The PDK used here is ASAP7 with modified .lib files: the timing, capacitance and power values were changed, while the .lef, .gds and wire RC files are unchanged. All results below are for the modified .lib, and differ from what the original PDK gives.

**config.mk**
```make
export PLATFORM = asap7
export DESIGN_NAME = decode_control_pipe
export DESIGN_NICKNAME = d
export VERILOG_FILES = /design/src/rtl/decode_control_pipe.sv
export SDC_FILE = /design/constraint.sdc
export NUM_CORES = 1
export LEC_CHECK = 0
export BUFFER_PORTS_ARGS = -buffer_cell BUFx2_ASAP7_75t_R
export CAP_MARGIN = 20
export CELL_PAD_IN_SITES_DETAIL_PLACEMENT = 1
export CELL_PAD_IN_SITES_GLOBAL_PLACEMENT = 1
export CORE_AREA = 1 1 13.8 14
export CORNER = TC
export CTS_CLUSTER_DIAMETER = 20
export DETAILED_ROUTE_END_ITERATION = 16
export DIE_AREA = 0 0 14.8 15
export PLACE_DENSITY = 0.89
export SYNTH_ARGS = -nofsm -noshare
export SYNTH_HDL_FRONTEND = slang
export SYNTH_SLANG_ARGS = --single-unit
export TC_NLDM_LIB_FILES = /design/modified/asap7sc7p5t_AO_RVT_TT_nldm_211120.lib /design/modified/asap7sc7p5t_INVBUF_RVT_TT_nldm_220122.lib /design/modified/asap7sc7p5t_OA_RVT_TT_nldm_211120.lib /design/modified/asap7sc7p5t_SIMPLE_RVT_TT_nldm_211120.lib /design/modified/asap7sc7p5t_SEQ_RVT_TT_nldm_220123.lib
```
**constraint.sdc**
```tcl
# times in ps, capacitances in fF
create_clock -name clock -period 1070 [get_ports clock]
set_input_delay 0 -clock clock [delete_from_list [all_inputs] [get_ports clock]]
set_output_delay 0 -clock clock [all_outputs]
set_load 2 [all_outputs]
```
**src/rtl/decode_control_pipe.sv**
```systemverilog
// Instruction-decode stage: main control + ALU control decode behind valid/ready with a 2-entry skid buffer.
// Latency 1 cycle; in_ready is the registered inverse of the skid entry being full.
module decode_control_pipe #(
    parameter bit ENABLE_M = 1'b0,
    parameter int CNT_W    = 16
) (
    input  logic             clock,
    input  logic             reset,
    input  logic             flush,
    input  logic             in_valid,
    output logic             in_ready,
    input  logic [31:0]      instruction,
    output logic             out_valid,
    input  logic             out_ready,
    output logic [31:0]      out_instruction,
    output logic [7:0]       controls,
    output logic [3:0]       alu_control,
    output logic             illegal,
    output logic [CNT_W-1:0] decoded_count,
    output logic             illegal_seen
);

    localparam logic [3:0] ALU_AND = 4'b0000;
    localparam logic [3:0] ALU_OR  = 4'b0001;
    localparam logic [3:0] ALU_ADD = 4'b0010;
    localparam logic [3:0] ALU_XOR = 4'b0011;
    localparam logic [3:0] ALU_SUB = 4'b0110;
    localparam logic [3:0] ALU_SLT = 4'b0111;
    localparam logic [3:0] ALU_SLL = 4'b1000;
    localparam logic [3:0] ALU_SRL = 4'b1001;
    localparam logic [3:0] ALU_SRA = 4'b1010;
    localparam logic [3:0] ALU_MUL = 4'b1100;

    typedef struct packed {
        logic [31:0] instr;
        logic [7:0]  ctrl;
        logic [3:0]  alu;
        logic        ill;
    } entry_t;

    // {illegal, alu_control} for the funct7=0000000 funct3 table shared by R and I types
    function automatic logic [4:0] base_op(input logic [2:0] f3);
        case (f3)
            3'b000:  base_op = {1'b0, ALU_ADD};
            3'b001:  base_op = {1'b0, ALU_SLL};
            3'b010:  base_op = {1'b0, ALU_SLT};
            3'b100:  base_op = {1'b0, ALU_XOR};
            3'b101:  base_op = {1'b0, ALU_SRL};
            3'b110:  base_op = {1'b0, ALU_OR};
            3'b111:  base_op = {1'b0, ALU_AND};
            default: base_op = {1'b1, 4'b0000};
        endcase
    endfunction

    logic [6:0] opcode;
    logic [2:0] funct3;
    logic [6:0] funct7;
    logic [7:0] dec_base;
    logic [3:0] dec_alu;
    logic       dec_bad;
    logic [4:0] bop;
    entry_t     dec_entry;

    assign opcode = instruction[6:0];
    assign funct3 = instruction[14:12];
    assign funct7 = instruction[31:25];

    always_comb begin
        dec_base = 8'h00;
        dec_alu  = ALU_ADD;
        dec_bad  = 1'b0;
        bop      = base_op(funct3);
        case (opcode)
            7'b0110011: dec_base = 8'h22;
            7'b0000011: dec_base = 8'hF0;
            7'b0100011: dec_base = 8'h88;
            7'b1100011: dec_base = 8'h05;
            7'b0010011: dec_base = 8'hA3;
            default:    dec_bad  = 1'b1;
        endcase
        case (dec_base[1:0])
            2'b00: dec_alu = ALU_ADD;
            2'b01: dec_alu = ALU_SUB;
            2'b10: begin
                case (funct7)
                    7'b0000000: begin
                        dec_alu = bop[3:0];
                        dec_bad = bop[4];
                    end
                    7'b0100000: begin
                        if (funct3 == 3'b000)      dec_alu = ALU_SUB;
                        else if (funct3 == 3'b101) dec_alu = ALU_SRA;
                        else                       dec_bad = 1'b1;
                    end
                    7'b0000001: begin
                        if (ENABLE_M && funct3 == 3'b000) dec_alu = ALU_MUL;
                        else                              dec_bad = 1'b1;
                    end
                    default: dec_bad = 1'b1;
                endcase
            end
            2'b11: begin
                // I-type ignores funct7 except bit 5 selecting arithmetic right shift
                if (funct3 == 3'b101) begin
                    dec_alu = funct7[5] ? ALU_SRA : ALU_SRL;
                end else begin
                    dec_alu = bop[3:0];
                    dec_bad = bop[4];
                end
            end
            default: dec_alu = ALU_ADD;
        endcase
        dec_entry.instr = instruction;
        dec_entry.ctrl  = dec_bad ? 8'h00 : dec_base;
        dec_entry.alu   = dec_bad ? 4'b0000 : dec_alu;
        dec_entry.ill   = dec_bad;
    end

    entry_t main_q, skid_q;
    logic   main_vld, skid_vld;
    logic   accept, handshake, main_free;

    assign accept    = in_valid & ~skid_vld;
    assign handshake = main_vld & out_ready;
    assign main_free = ~main_vld | out_ready;

    always_ff @(posedge clock or posedge reset) begin
        if (reset) begin
            main_q        <= '0;
            skid_q        <= '0;
            main_vld      <= 1'b0;
            skid_vld      <= 1'b0;
            decoded_count <= '0;
            illegal_seen  <= 1'b0;
        end else begin
            if (handshake) begin
                decoded_count <= decoded_count + CNT_W'(1);
                if (main_q.ill) illegal_seen <= 1'b1;
            end
            if (flush) begin
                main_vld <= 1'b0;
                skid_vld <= 1'b0;
            end else if (main_free) begin
                // skid is only ever full while in_ready is low, so it never races an accept
                if (skid_vld) begin
                    main_q   <= skid_q;
                    main_vld <= 1'b1;
                    skid_vld <= 1'b0;
                end else begin
                    main_vld <= accept;
                    if (accept) main_q <= dec_entry;
                end
            end else if (accept) begin
                skid_q   <= dec_entry;
                skid_vld <= 1'b1;
            end
        end
    end

    assign in_ready        = ~skid_vld;
    assign out_valid       = main_vld;
    assign out_instruction = main_q.instr;
    assign controls        = main_q.ctrl;
    assign alu_control     = main_q.alu;
    assign illegal         = main_q.ill;

endmodule
```
**asap7_excerpts/config.mk**
```make
# Excerpt of asap7/config.mk
# The design's config.mk overrides what is set with ?=.
export DONT_USE_CELLS          = *x1p*_ASAP7* *xp*_ASAP7*
export DONT_USE_CELLS          += SDF* ICG*
export IO_PLACER_H             ?= M4
export IO_PLACER_V             ?= M5
export PLACE_DENSITY ?= 0.60
export MIN_ROUTING_LAYER       ?= M2
export MIN_CLK_ROUTING_LAYER   ?= M4
export MAX_ROUTING_LAYER       ?= M7
```
**asap7_excerpts/tech.lef**
```lef
# Excerpt of asap7/lef/asap7_tech_1x_201209.lef
LAYER M2
  TYPE ROUTING ;
  DIRECTION HORIZONTAL ;
  WIDTH 0.018 ;
  PITCH 0.045 0.036 ;
END M2
LAYER M3
  TYPE ROUTING ;
  DIRECTION VERTICAL ;
  PITCH 0.036 ;
  WIDTH 0.018 ;
END M3
LAYER M4
  TYPE ROUTING ;
  DIRECTION HORIZONTAL ;
  PITCH 0.048 ;
  WIDTH 0.024 ;
END M4
LAYER M5
  TYPE ROUTING ;
  DIRECTION VERTICAL ;
  PITCH 0.048 ;
  WIDTH 0.024 ;
END M5
LAYER M6
  TYPE ROUTING ;
  DIRECTION HORIZONTAL ;
  PITCH 0.064 ;
  WIDTH 0.032 ;
END M6
LAYER M7
  TYPE ROUTING ;
  DIRECTION VERTICAL ;
  PITCH 0.064 ;
  WIDTH 0.032 ;
  TYPE ROUTING ;
  DIRECTION VERTICAL ;
END M7
# Excerpt of asap7/lef/asap7sc7p5t_28_R_1x_220121a.lef
SITE asap7sc7p5t
  CLASS CORE ;
  SIZE 0.054 BY 0.270 ;
END asap7sc7p5t
```
**asap7_excerpts/setRC.tcl**
```tcl
# Excerpt of asap7/setRC.tcl
# Resistance in kohm and capacitance in fF, per um of wire. Final timing uses extracted values instead.
set_layer_rc -layer M2 -resistance 4.62311E-02 -capacitance 1.84542E-01
set_layer_rc -layer M3 -resistance 3.63251E-02 -capacitance 1.53955E-01
set_layer_rc -layer M4 -resistance 2.03083E-02 -capacitance 1.89434E-01
set_layer_rc -layer M5 -resistance 1.93005E-02 -capacitance 1.71593E-01
set_layer_rc -layer M6 -resistance 1.18619E-02 -capacitance 1.76146E-01
set_layer_rc -layer M7 -resistance 1.25311E-02 -capacitance 1.47030E-01
set_wire_rc -signal -resistance 3.23151E-02 -capacitance 1.73323E-01
set_wire_rc -clock -resistance 5.13971E-02 -capacitance 1.44549E-01
```
**asap7_excerpts/modified/cells.lib**
```liberty
/* Modified .lib (not the original ASAP7 values) */
/* An excerpt, not the whole library; the values are the modified ones that the flow read. Cells:
   for some kinds of gate, the type with the most instances after synthesis (run 1). Some cells of
   the worst setup path after layout (run 1) are included. Some of that path's arcs have their delay
   table, with only the index points near the path's slews and loads. Of an arc's conditions, only
   those that set its delay on the path are kept. Further tables are examples, with their first few
   index points only. All files have the units and conditions of the first. Other cells, attributes
   and tables are omitted. */
/* /design/modified/asap7sc7p5t_AO_RVT_TT_nldm_211120.lib (modified) */
library (asap7sc7p5t_AO_RVT_TT_nldm_211120) {
  delay_model : table_lookup;
  capacitive_load_unit (1,ff);
  leakage_power_unit : "1pW";
  time_unit : "1ps";
  voltage_unit : "1V";
  nom_voltage : 0.7;
  lu_table_template (delay_template_7x7_x1) {
    variable_1 : input_net_transition;
    variable_2 : total_output_net_capacitance;
  }
  cell (AO21x1_ASAP7_75t_R) {
    area : 0.08748;
    leakage_power () {
      value : 162.586;
    }
    pin (Y) {
      direction : output;
      function : "(A1 * A2) + (B)";
      timing () {
        related_pin : "A1";
        timing_sense : positive_unate;
        timing_type : combinational;
        cell_rise (delay_template_7x7_x1) {
          index_1 ("5, 10");
          index_2 ("0.72, 1.44, 2.88");
          values ( \
            "30.4596, 36.438, 47.3015", \
            "32.4835, 38.4591, 49.3125" \
          );
        }
      }
    }
    pin (A1) {
      direction : input;
      capacitance : 0.533784;
    }
    pin (A2) {
      direction : input;
      capacitance : 0.547219;
    }
    pin (B) {
      direction : input;
      capacitance : 0.547908;
    }
  }
}
/* /design/modified/asap7sc7p5t_INVBUF_RVT_TT_nldm_220122.lib (modified) */
library (asap7sc7p5t_INVBUF_RVT_TT_nldm_211120) {
  lu_table_template (delay_template_7x7_x1) {
    variable_1 : input_net_transition;
    variable_2 : total_output_net_capacitance;
  }
  cell (BUFx2_ASAP7_75t_R) {
    area : 0.0729;
    leakage_power () {
      value : 145.976;
    }
    pin (Y) {
      direction : output;
      function : "A";
      timing () {
        related_pin : "A";
        timing_sense : positive_unate;
        timing_type : combinational;
        cell_rise (delay_template_7x7_x1) {
          index_1 ("20, 40");
          index_2 ("1.44, 2.88");
          values ( \
            "35.7544, 41.0792", \
            "44.4829, 49.9744" \
          );
        }
      }
    }
    pin (A) {
      direction : input;
      capacitance : 0.65182;
    }
  }
  cell (INVx1_ASAP7_75t_R) {
    area : 0.04374;
    leakage_power () {
      value : 63.9485;
    }
    pin (Y) {
      direction : output;
      function : "!A";
    }
    pin (A) {
      direction : input;
      capacitance : 0.669522;
    }
  }
  cell (INVx4_ASAP7_75t_R) {
    area : 0.08748;
    pin (Y) {
      direction : output;
      function : "!A";
      timing () {
        related_pin : "A";
        timing_sense : negative_unate;
        timing_type : combinational;
        cell_fall (delay_template_7x7_x1) {
          index_1 ("40, 80");
          index_2 ("11.52, 23.04, 46.08, 92.16");
          values ( \
            "39.27, 56.3341, 86.2405, 146.883", \
            "52.7186, 75.5103, 109.629, 169.71" \
          );
        }
      }
    }
    pin (A) {
      direction : input;
      capacitance : 2.52337;
    }
  }
}
/* /design/modified/asap7sc7p5t_OA_RVT_TT_nldm_211120.lib (modified) */
library (asap7sc7p5t_OA_RVT_TT_nldm_211120) {
  lu_table_template (delay_template_7x7_x1) {
    variable_1 : input_net_transition;
    variable_2 : total_output_net_capacitance;
  }
  power_lut_template (power_template_7x7_x1) {
    variable_1 : input_transition_time;
    variable_2 : total_output_net_capacitance;
  }
  cell (OA211x2_ASAP7_75t_R) {
    area : 0.11664;
    leakage_power () {
      value : 182.213;
    }
    pin (Y) {
      direction : output;
      function : "(A1 * B * C) + (A2 * B * C)";
      internal_power () {
        related_pin : "C";
        when : "(!A1 * A2 * B)";
        rise_power (power_template_7x7_x1) {
          index_1 ("5, 10, 20");
          index_2 ("1.44, 2.88");
          values ( \
            "0.153259, 0.158293", \
            "0.151654, 0.156801", \
            "0.15051, 0.155263" \
          );
        }
      }
    }
    pin (A1) {
      direction : input;
      capacitance : 0.53202;
    }
    pin (A2) {
      direction : input;
      capacitance : 0.56343;
    }
    pin (B) {
      direction : input;
      capacitance : 0.429255;
    }
    pin (C) {
      direction : input;
      capacitance : 0.440855;
    }
  }
  cell (OA21x2_ASAP7_75t_R) {
    area : 0.10206;
    pin (Y) {
      direction : output;
      function : "(A1 * B) + (A2 * B)";
      timing () {
        related_pin : "B";
        timing_sense : positive_unate;
        timing_type : combinational;
        when : "(A1 * !A2)";
        cell_rise (delay_template_7x7_x1) {
          index_1 ("20, 40, 80, 160");
          index_2 ("1.44, 2.88");
          values ( \
            "40.3718, 46.244", \
            "46.8723, 52.8158", \
            "56.6283, 62.7336", \
            "70.2598, 76.6544" \
          );
        }
      }
    }
    pin (A1) {
      direction : input;
      capacitance : 0.604606;
    }
    pin (A2) {
      direction : input;
      capacitance : 0.637531;
    }
    pin (B) {
      direction : input;
      capacitance : 0.624193;
    }
  }
}
/* /design/modified/asap7sc7p5t_SIMPLE_RVT_TT_nldm_211120.lib (modified) */
library (asap7sc7p5t_SIMPLE_RVT_TT_nldm_211120) {
  lu_table_template (delay_template_7x7_x1) {
    variable_1 : input_net_transition;
    variable_2 : total_output_net_capacitance;
  }
  power_lut_template (power_template_7x7_x1) {
    variable_1 : input_transition_time;
    variable_2 : total_output_net_capacitance;
  }
  cell (AND3x1_ASAP7_75t_R) {
    area : 0.08748;
    leakage_power () {
      value : 103.783;
    }
    pin (Y) {
      direction : output;
      function : "(A * B * C)";
      timing () {
        related_pin : "A";
        timing_sense : positive_unate;
        timing_type : combinational;
        cell_rise (delay_template_7x7_x1) {
          index_1 ("5, 10");
          index_2 ("0.72, 1.44");
          values ( \
            "29.1313, 34.1618", \
            "30.8547, 35.9482" \
          );
        }
      }
    }
    pin (A) {
      direction : input;
      capacitance : 0.631038;
    }
    pin (B) {
      direction : input;
      capacitance : 0.591726;
    }
    pin (C) {
      direction : input;
      capacitance : 0.59095;
    }
  }
  cell (NAND2x1_ASAP7_75t_R) {
    area : 0.08748;
    leakage_power () {
      value : 95.7973;
    }
    pin (Y) {
      direction : output;
      function : "(!A) + (!B)";
      timing () {
        related_pin : "B";
        timing_sense : negative_unate;
        timing_type : combinational;
        cell_rise (delay_template_7x7_x1) {
          index_1 ("160, 320");
          index_2 ("0.72, 1.44");
          values ( \
            "52.589, 66.3975", \
            "74.6089, 92.581" \
          );
        }
      }
      internal_power () {
        related_pin : "B";
        rise_power (power_template_7x7_x1) {
          index_1 ("5, 10, 20");
          index_2 ("0.72, 1.44, 2.88");
          values ( \
            "0.168689, 0.175399, 0.180834", \
            "0.162052, 0.16731, 0.173391", \
            "0.155487, 0.159488, 0.165547" \
          );
        }
      }
    }
    pin (A) {
      direction : input;
      capacitance : 1.0595;
    }
    pin (B) {
      direction : input;
      capacitance : 1.05965;
    }
  }
  cell (NOR2x1_ASAP7_75t_R) {
    area : 0.08748;
    leakage_power () {
      value : 170.691;
    }
    pin (Y) {
      direction : output;
      function : "(!A * !B)";
      timing () {
        related_pin : "A";
        timing_sense : negative_unate;
        timing_type : combinational;
        cell_rise (delay_template_7x7_x1) {
          index_1 ("5, 10");
          index_2 ("0.72, 1.44");
          values ( \
            "12.2499, 15.953", \
            "14.2345, 17.9669" \
          );
        }
      }
    }
    pin (A) {
      direction : input;
      capacitance : 0.931265;
    }
    pin (B) {
      direction : input;
      capacitance : 0.945977;
    }
  }
  cell (OR4x1_ASAP7_75t_R) {
    area : 0.10206;
    leakage_power () {
      value : 133.24;
    }
    pin (Y) {
      direction : output;
      function : "(A) + (B) + (C) + (D)";
      timing () {
        related_pin : "A";
        timing_sense : positive_unate;
        timing_type : combinational;
        cell_fall (delay_template_7x7_x1) {
          index_1 ("40, 80, 160");
          index_2 ("1.44, 2.88");
          values ( \
            "88.4209, 101.356", \
            "105.939, 119.744", \
            "132.213, 145.777" \
          );
        }
      }
    }
    pin (A) {
      direction : input;
      capacitance : 0.536558;
    }
    pin (B) {
      direction : input;
      capacitance : 0.496669;
    }
    pin (C) {
      direction : input;
      capacitance : 0.492999;
    }
    pin (D) {
      direction : input;
      capacitance : 0.510509;
    }
  }
  cell (TIEHIx1_ASAP7_75t_R) {
    area : 0.04374;
    leakage_power () {
      value : 1.85889;
    }
    pin (H) {
      direction : output;
      function : "1";
    }
  }
  cell (XNOR2x2_ASAP7_75t_R) {
    area : 0.16038;
    leakage_power () {
      value : 245.998;
    }
    pin (Y) {
      direction : output;
      function : "(A * B) + (!A * !B)";
      timing () {
        related_pin : "A";
        timing_sense : positive_unate;
        timing_type : combinational;
        when : "B";
        cell_rise (delay_template_7x7_x1) {
          index_1 ("5, 10");
          index_2 ("1.44, 2.88, 5.76");
          values ( \
            "25.2488, 29.5099, 36.8276", \
            "26.5801, 30.8406, 38.1598" \
          );
        }
      }
    }
    pin (A) {
      direction : input;
      capacitance : 1.01156;
    }
    pin (B) {
      direction : input;
      capacitance : 0.977962;
    }
  }
}
/* /design/modified/asap7sc7p5t_SEQ_RVT_TT_nldm_220123.lib (modified) */
library (asap7sc7p5t_SEQ_RVT_TT_nldm_220123) {
  lu_table_template (delay_template_7x7) {
    variable_1 : input_net_transition;
    variable_2 : total_output_net_capacitance;
  }
  power_lut_template (passive_power_template_7x1) {
    variable_1 : input_transition_time;
  }
  cell (DFFASRHQNx1_ASAP7_75t_R) {
    area : 0.37908;
    leakage_power () {
      value : 409.748;
    }
    pin (QN) {
      direction : output;
      function : "IQN";
      timing () {
        related_pin : "CLK";
        timing_sense : non_unate;
        timing_type : rising_edge;
        cell_rise (delay_template_7x7) {
          index_1 ("40, 80");
          index_2 ("1.44, 2.88, 5.76");
          values ( \
            "116.809, 131.662, 156.209", \
            "130.559, 145.413, 169.959" \
          );
        }
      }
    }
    pin (CLK) {
      direction : input;
      capacitance : 0.532334;
      internal_power () {
        when : "(!D * !RESETN * !SETN * !QN)";
        rise_power (passive_power_template_7x1) {
          index_1 ("5, 10, 20");
          values ( \
            "0.234972, 0.232415, 0.228121" \
          );
        }
      }
    }
    pin (D) {
      direction : input;
      capacitance : 0.645931;
    }
    pin (RESETN) {
      direction : input;
      capacitance : 0.850758;
    }
    pin (SETN) {
      direction : input;
      capacitance : 1.24137;
    }
    ff (IQN,IQNN) {
      clear : "!SETN";
      clocked_on : "CLK";
      next_state : "!D";
      preset : "!RESETN";
    }
  }
}
```
# results with the modified .lib
Yosys cells after proc, flatten, opt, wreduce, memory -nomap -nowiden
Index checks and enable logic that the tools add are counted.
- register bits after elaboration: 109
- logic and storage cells: 69
- add/subtract/negate cells: 1
- equality and inequality tests: 15
- multiplexer cells: 24
- bitwise operators: 7
- reductions and logical operators: 10
- operators by type and width (cell ; number):
    2-to-1 mux 45 bit ; 2
    one-hot mux 8 bit (5 select lines) ; 1
    one-hot mux 5 bit (7 select lines) ; 1
    == test 7 x 6 -> 1 bit, second input constant ; 3
    adder 16 x 1 -> 16 bit, second input constant ; 1
    2-to-1 mux 4 bit ; 4
    one-hot mux 4 bit (4 select lines) ; 1
    == test 3 bit, second input constant ; 4
    2-to-1 mux 1 bit ; 10
    2-to-1 mux 8 bit ; 1
    one-hot mux 4 bit (2 select lines) ; 1
    == test 7 x 2 -> 1 bit, second input constant ; 1
    == test 7 x 5 -> 1 bit, second input constant ; 1
    == test 7 bit, second input constant ; 1
    logical NOT 7 bit ; 1
    AND reduction 3 bit ; 2
    OR reduction 5 bit ; 1
    == test 2 bit, second input constant ; 2
    inverter 1 bit ; 4
    one-hot mux 1 bit (2 select lines) ; 2
    nonzero test 2 bit ; 2
    == test 3 x 1 -> 1 bit, second input constant ; 1
    == test 3 x 2 -> 1 bit, second input constant ; 1
    logical NOT 3 bit ; 1
    other kinds (7) ; 8

Depth between registers and ports, before layout
Gate-level depths: netlist (run 1).
- word-level depth: 10
- depth in mapped cells: 7
- depth with buffers taken out: 5

Worst setup path after synthesis (run 1)
No wires, ideal clock.
- kind: register to register
- start: register decoded_count[0]
- end: register decoded_count[15]
- arrival: 549.7 ps
- data required time: 1034.6 ps
- setup slack: 484.9 ps
- stages on the path, launching flop included: 6
- buffers on the path: 0
- path through: DFFASRHQNx1 -> OR2x2 -> OR5x1 -> OR5x1 -> OR3x1 -> XNOR2x2
- word-level cells in the longest chain between the ends: 1
- ends and longest elaborated chain (what ; line ; RTL):
    from (decl) ; 19 ; output logic [CNT_W-1:0] decoded_count,
    from (signal assigned) ; 137 ; decoded_count <= decoded_count + CNT_W'(1);
    adder 16 x 1 -> 16 bit ; 137 ;
No other way between the ends.
A chain may end at the register's enable or synchronous reset.

Final worst setup path (run 1)
- start: register skid_vld
- end: register skid_q[43] (netlist bit)
- word-level cells in the longest chain between the ends: 3
- ends and longest elaborated chain (what ; line ; RTL):
    from (decl) ; 120 ; logic main_vld, skid_vld;
    from (signal assigned) ; 132 ; skid_vld <= 1'b0;
    from (signal assigned) ; 142 ; skid_vld <= 1'b0;
    from (signal assigned) ; 148 ; skid_vld <= 1'b0;
    inverter 1 bit ; 123 ; assign accept = in_valid & ~skid_vld;
    bitwise AND 1 bit ; 123 ;
    AND reduction 3 bit (no source line) ; n/a ;
    to (signal assigned) ; 154 ; skid_q <= dec_entry;
    to (decl) ; 119 ; entry_t main_q, skid_q;
No other way between the ends.

Cells and area after synthesis (run 1), for the excerpt's cell types
- instances and area (cell ; number ; area of all instances (um^2)):
    DFFASRHQNx1 ; 107 ; 40.562
    INVx1 ; 81 ; 3.543
    NAND2x1 ; 69 ; 6.036
    AO21x1 ; 41 ; 3.587
    OA211x2 ; 39 ; 4.549
    OA21x2 ; 38 ; 3.878
    BUFx2 ; 31 ; 2.260
    XNOR2x2 ; 13 ; 2.085
    AND3x1 ; 12 ; 1.050
    NOR2x1 ; 11 ; 0.962
    OR4x1 ; 10 ; 1.021
    TIEHIx1 ; 1 ; 0.044
    other types (17) ; 74 ; 8.354
    total ; 527 ; 77.930

Worst setup path after layout (run 1), arc by arc
Loads are pin plus wire capacitance. Wire resistance can move a delay away from a plain table lookup.
- kind: register to register
- launch clock arrival: 120.9 ps
- arc by arc (cell ; pins ; transitions ; wire delay to the input (ps) ; slew at the input (ps) ; output load (fF) ; cell delay (ps) ; arrival at the output (ps)):
    DFFASRHQNx1 ; CLK -> QN ; rise -> rise ; 0.0 ; 51.8 ; 3.41 ; 140.2 ; 261.1
    INVx4 ; A -> Y ; rise -> fall ; 0.1 ; 77.3 ; 29.83 ; 79.3 ; 340.5
    OR4x1 ; A -> Y ; fall -> fall ; 1.4 ; 116.3 ; 1.71 ; 120.4 ; 462.3
    BUFx6f ; A -> Y ; fall -> fall ; 0.2 ; 46.0 ; 69.71 ; 78.0 ; 540.5
    NAND2x1 ; B -> Y ; fall -> rise ; 62.2 ; 238.6 ; 1.00 ; 69.6 ; 672.3
    OA21x2 ; B -> Y ; rise -> rise ; 0.1 ; 75.9 ; 1.42 ; 55.5 ; 727.9
    BUFx2 ; A -> Y ; rise -> rise ; 0.2 ; 29.7 ; 1.22 ; 39.1 ; 767.3
- arrival: 767.5 ps
- data required time: 1165.7 ps
- setup slack: 398.2 ps

# results with the modified .lib
==> results.yml, run 1 <==
clock_network:
  clkSlewWorstSetupHoldPaths_ps: 55
  cts_sinks: 107
  numCtsBuffers: 9
  clockBufferDepth: 2
  clkLatencyLatePin_ps: 123
  cts_tree: "built"
  root_buffer: "BUFx4"
  htreeDepth: 3
yosys:
  syn_avg_cell_area_um2: 0.148
  netlist_instances: 527
  ys_seq_area_share_pct: 52.0
  syn_area_um2: 77.9
  synth_cell_types: 29
  ys_warn_count: 1
  synthTopCellsByArea: "DFFASRHQNx1 (52%), NAND2x1 (7.7%), OA211x2 (5.8%), OA21x2 (5.0%), AO21x1 (4.6%)"
  ys_ff_latch: 107
  yosysTopAreaCell: "DFFASRHQNx1"
  synth_top_area_share_pct: 52.0
sta:
  min_period_ps: 672
  fmax_mhz: 1490
  slew_viol_final: 0
  tns_ps: 0
  worst_pin_slew_ps: 280
  finalCritPeriodShare_pct: 62.8
  slew_headroom_pct: 12.6
  setup_violations: 0
  grt_setup_unrepaired: "false"
  skew_ps: 11.1
  hold_viol: 0
placed_design:
  io_buffers: 100
  post_dp_cell_area_um2: 90.9
  gp_congestion: 0.567
  dp_hpwl_um: 1220
route:
  wl_m2_um: 683
  totalWireLength_um: 2090
  drt_iter0_drc: 202
  viasPerCell: 6.77
  postRouteAntennaNets: 0
  m4_length_um: 208
  drc: 0
  m3WireLength_um: 1130
  drt-pass1-iter-count: 4
  routed_wire_length_per_instance_um: 2.21
  vias: 6415
die:
  start_util_pct: 48.2
  pin_count: 101
  num_rows: 47
  dieArea_um2: 222
  die_x_um: 14.8
  die_h_um: 15
  coreArea_um2: 162
finish:
  n_antenna_cell: 0
  syn_to_final_growth_pct: 31.5
  layout-drive-gt1-share_pct: 43.1
  layout.nets: 886
  final_area_um2: 102
min_path:
  hold_end: "skid_q[39]"
  hp-class: "input port to flip-flop"
  min-delay-start: "instruction[26]"
  hold_path_depth: 5
grt:
  grt_max_degree: 74
  grt_use_total_pct: 11.8
  grt_overflow: 0
  grt_pass1_wl_um: 3320
  first_global_vias: 6266
flow_run:
  cap_violations: 0
critical_path:
  r2r_start: "skid_vld"
  cp.arrival_ps: 768
  cp.required_ps: 1166
  rrSetupSlack_ps: 398
  setup.worst_path.class: "flip-flop to flip-flop"
  rr_endpoint: "skid_q[43]"
  critical_path.max_fanout: 73
  worst_r2r_path_depth: 6
  worst_setup_path_start_kind: "flip-flop"
  end_kind: "flip-flop"
power_and_ir_drop:
  vdd_drop_max_v: 0.00108
  power_density_nw_per_um2: 3010
  leakagePower_nw: 85.5
outcome:
  outcome: "finished, final reports clean"
==> registers in the layout (all words and copies together) (netlist names) <==
| register | flops |
|---|---|
| illegal | 1 |
| skid_q | 44 |
| skid_vld | 1 |
| alu_control | 4 |
| out_instruction | 32 |
| decoded_count | 16 |
| out_valid | 1 |
| illegal_seen | 1 |
| controls | 7 |
==> cell families (layout without fill, tap and decap cells) <==
group	after synthesis	count (layout)	share of synthesized area, %
compound gates	149	149	20.7
simple gates	144	144	16.9
buf+inv	113	334	7.56
flops	107	107	52.0
xor+xnor	13	13	2.68
other cells	1	107	0.0561
==> critical path, stage by stage (launching register included) <==
cell and delay [ps]:
DFFASRHQNx1 140, INVx4 79, OR4x1 120, BUFx6f 78, NAND2x1 70, OA21x2 55
BUFx2 39
==> metrics by stage <==
| stage | hold slack [ps] | cells | setup WS, ps | utilization [%] | power, W |
|---|---|---|---|---|---|
| 2_1_floorplan | -6.93 | 633 | 485 | - | 0.000198 |
| 3_3_place_gp | 33.6 | 800 | 439 | 56.2 | 0.000220 |
| 3_5_place_dp | 33.0 | 800 | 433 | 56.2 | 0.000223 |
| 4_1_cts | 0.0338 | 947 | 420 | 63.3 | 0.000305 |
| 5_1_grt | 1.40 | 948 | 394 | 63.4 | 0.000319 |
| 6_report | 6.36 | 948 | 398 | 63.4 | 0.000309 |
==> layout make-up <==
class / count / area (µm²)
Tie cell: 107 / 4.68
Clock buffer: 12 / 1.50
Inverter: 81 / 3.63
Fill cell: 1268 / 59.2
Multi-Input combinational cell: 306 / 31.4
Tap cell: 94 / 2.74
Clock inverter: 4 / 0.365
Sequential cell: 107 / 40.6
Timing Repair Buffer: 237 / 17.6
==> cells in the final DEF, fill, tap and decap left out, drive strengths merged <==
master / instances
AND5: 2
TIEHI: 107
OAI22: 1
OR4: 10
INV: 85
AND2: 11
DFFASRHQN: 107
OR5: 9
BUF: 249
AND4: 3
OA21: 38
AO221: 4
AO21: 41
AO211: 1
AND3: 12
NAND2: 69
OAI21: 9
OA31: 1
OR3: 7
AOI211: 2
NOR3: 1
AO22: 4
OA211: 39
XNOR2: 13
NOR2: 11
OR2: 9
AO32: 2
AOI21: 7
==> cell usage after synthesis <==
library cell	n
OA21x2	38
AND4x1	3
AO21x1	41
TIEHIx1	1
AO32x1	2
AO211x2	1
AO221x1	4
BUFx2	31
OR2x2	9
NAND2x1	69
INVx1	81
AND5x1	2
OAI21x1	9
AND3x1	12
OR4x1	10
NOR2x1	11
OAI22x1	1
NOR3x1	1
OA211x2	39
BUFx3	1
AOI21x1	7
AND2x2	11
OR3x1	7
AO22x1	4
AOI211x1	2
DFFASRHQNx1	107
OR5x1	9
XNOR2x2	13
OA31x2	1
==> timing repair <==
item                       in CTS  in global routing
hold endpoints to repair      134                  1
setup endpoints to repair       0                  0
setup buffers                   0                  0
hold buffers                  131                  1
==> worst max-delay path by stage <==
stage	to	startpoint	cells after the start
3_3_place_gp	skid_q[10]	skid_vld	6
5_1_grt	skid_q[43]	skid_vld	6
3_5_place_dp	skid_q[10]	skid_vld	6
6_report	skid_q[43]	skid_vld	6
4_1_cts	skid_q[10]	skid_vld	6
2_1_floorplan	decoded_count[15]	decoded_count[0]	5
==> metal layers <==
metal	share of wire (%)	global-route usage [%]
M2	33	25.1
M3	54	26.2
M4	9.9	3.16
M5	3.3	3.00
M6	0	0
M7	0	0
==> power breakdown <==
group          internal [W]  switching, W
clock             0.0000260     0.0000460
combinational     0.0000504     0.0000526
sequential         0.000114     0.0000195
total              0.000190      0.000118
(Power assumes the default switching activity.)
==> inputs of run 2 (changes only) <==
- CORE_AREA: 1 1 13.8 14 -> 1 1 14.2 14.4
- DIE_AREA: 0 0 14.8 15 -> 0 0 15.2 15.4
- PLACE_DENSITY: 0.89 -> 0.84
- clock period: 1070 -> 680 ps (I/O delays scaled with it)
# results with the modified .lib
==> run 2 against run 1 <==
  * Worst hold slack worse by 2.9 ps
  * Critical path depth unchanged
  * Register-to-register slack worse by 340 ps
  * Clock skew down 2.0 ps
  * Final cell count up 0.74%
  * Sequential share of layout area down 0.090 points
  * First-iteration DRC count down 20%
  * Total power up 52%
  * Final area up 0.23%
  * Non-clock buffer count up 4
  * Via count down 2.3%
  * Largest cell class unchanged
==> results.yml, run 2 (synthesis results as in run 1) <==
outcome:
  outcome: "finished, final reports clean"
grt:
  grt_pass1_wl_um: 3120
  grt_overflow: 0
  grt_max_degree: 56
  first_global_vias: 6079
  grt_use_total_pct: 10.3
route:
  m4_length_um: 150
  routed.top_layer: "M5"
  totalWireLength_um: 1970
  drt_iter0_drc: 162
  wl_m2_um: 675
  vias: 6268
  m3WireLength_um: 1070
  drc: 0
  routed_wire_length_per_instance_um: 2.06
  drt-pass1-iter-count: 4
  viasPerCell: 6.56
  postRouteAntennaNets: 0
placed_design:
  gp_congestion: 0.577
  post_dp_cell_area_um2: 91.6
  pre_cts_ws_ps: 70.5
  io_buffers: 100
  dp_hpwl_um: 1220
power_and_ir_drop:
  leakagePower_nw: 86.1
  power_density_nw_per_um2: 4560
  vdd_drop_max_v: 0.00136
sta:
  tns_ps: 0
  min_period_ps: 625
  skew_ps: 9.13
  grt_setup_unrepaired: "false"
  setup_violations: 0
  layout_setup_ws_ps: 55.2
  fmax_mhz: 1600
  slew_headroom_pct: 15.8
  hold_viol: 0
  worst_pin_slew_ps: 270
  finalCritPeriodShare_pct: 91.9
  slew_viol_final: 0
critical_path:
  cpPeakStageDelay_ps: 166
  end_kind: "flip-flop"
  worst_setup_path_start_kind: "flip-flop"
  cp_slowest_cell: "OR4x1"
  setup.worst_path.class: "flip-flop to flip-flop"
  worst_r2r_path_depth: 6
  cp.buffers_inverters: 2
  cp.required_ps: 773
  cp.depth: 6
  crit_chain: "OR2x2 -> OR4x1 -> BUFx6f -> NAND2x1 -> OA21x2 -> BUFx2"
  cp.arrival_ps: 718
  critical_path.max_fanout: 24
  cp_top_family: "simple AND/OR/NAND/NOR gates"
finish:
  syn_to_final_growth_pct: 31.8
  n_antenna_cell: 0
  final_cell_mix: "BUFx2 (231), DFFASRHQNx1 (107), TIEHIx1 (107)"
  layout.nets: 890
  layout-drive-gt1-share_pct: 43.3
  top_register: "skid_q"
  final_common_cell: "BUFx2"
  largest_reg_flops: 44
  n_fill_cell: 1296
  final_area_um2: 103
die:
  dieArea_um2: 234
  die_h_um: 15.4
  coreArea_um2: 174
  num_rows: 49
  die_x_um: 15.2
  pin_count: 101
  start_util_pct: 44.9
clock_network:
  cts_tree: "built"
  numCtsBuffers: 9
  clkLatencyLatePin_ps: 122
  root_buffer: "BUFx4"
  postCtsSetupBuffers: 0
  cts_sinks: 107
  clockBufferDepth: 2
  cts-hold-fix-buffers: 131
  clkSlewWorstSetupHoldPaths_ps: 52
  htreeDepth: 3
flow_run:
  cap_violations: 0
min_path:
  hp-class: "input port to asynchronous set/reset pin"
==> run 2: cell count changes in the layout (fill, tap and decap cells not counted), sizes merged <==
cell,delta
BUF,+3
==> run 2: path summary, 6_finish.rpt <==
check,start,endpoint,slack [ps]
max,out_valid,skid_q[43],55
max in group asynchronous,reset,skid_q[42],591
min reg2reg,skid_q[7],skid_q[7],100
min,reset,out_instruction[8],3
min in group clock,instruction[4],controls[1],6
max reg2reg,out_valid,skid_q[43],55
==> run 2: final cells by class <==
type	instances	area [µm²]	area share, %
Sequential cell	107	40.6	39.5
Multi-Input combinational cell	306	31.4	30.6
Tie cell	107	4.68	4.56
Clock inverter	4	0.306	0.298
Tap cell	98	2.86	2.78
Timing Repair Buffer	241	18.1	17.6
Clock buffer	11	1.20	1.16
Inverter	81	3.63	3.53
==> run 2: power breakdown <==
group / internal [W] / leakage (nW) / total [W] / switching (W)
logic: 0.0000794 / 57.2 / 0.000160 / 0.0000811
registers: 0.000180 / 26.9 / 0.000209 / 0.0000295
clock network: 0.0000314 / 1.97 / 0.0000993 / 0.0000679
total: 0.000290 / 86.1 / 0.000469 / 0.000178
==> run 2: metrics by stage <==
step	utilization [%]	instances	hold WS, ps	power, W
2_1_floorplan	-	633	-6.93	0.000311
3_3_place_gp	52.8	809	33.0	0.000346
3_5_place_dp	52.8	809	31.5	0.000350
4_1_cts	59.2	955	0.450	0.000467
5_1_grt	59.2	955	1.02	0.000486
6_report	59.2	955	3.43	0.000469
==> run 2: worst reg2reg max path, stage delays in order (launching register included) <==
cell and delay (ps):
DFFASRHQNx1 131, OR2x2 76, OR4x1 166, BUFx6f 101
NAND2x1 42, OA21x2 47, BUFx2 35
==> run 2: per-layer routing <==
metal	vias to the layer above	GRT usage, %
M7	-	0
M6	0	0
M5	0	2.85
M4	73	2.61
M3	352	22.7
M2	3541	22.1
M1	2302	-
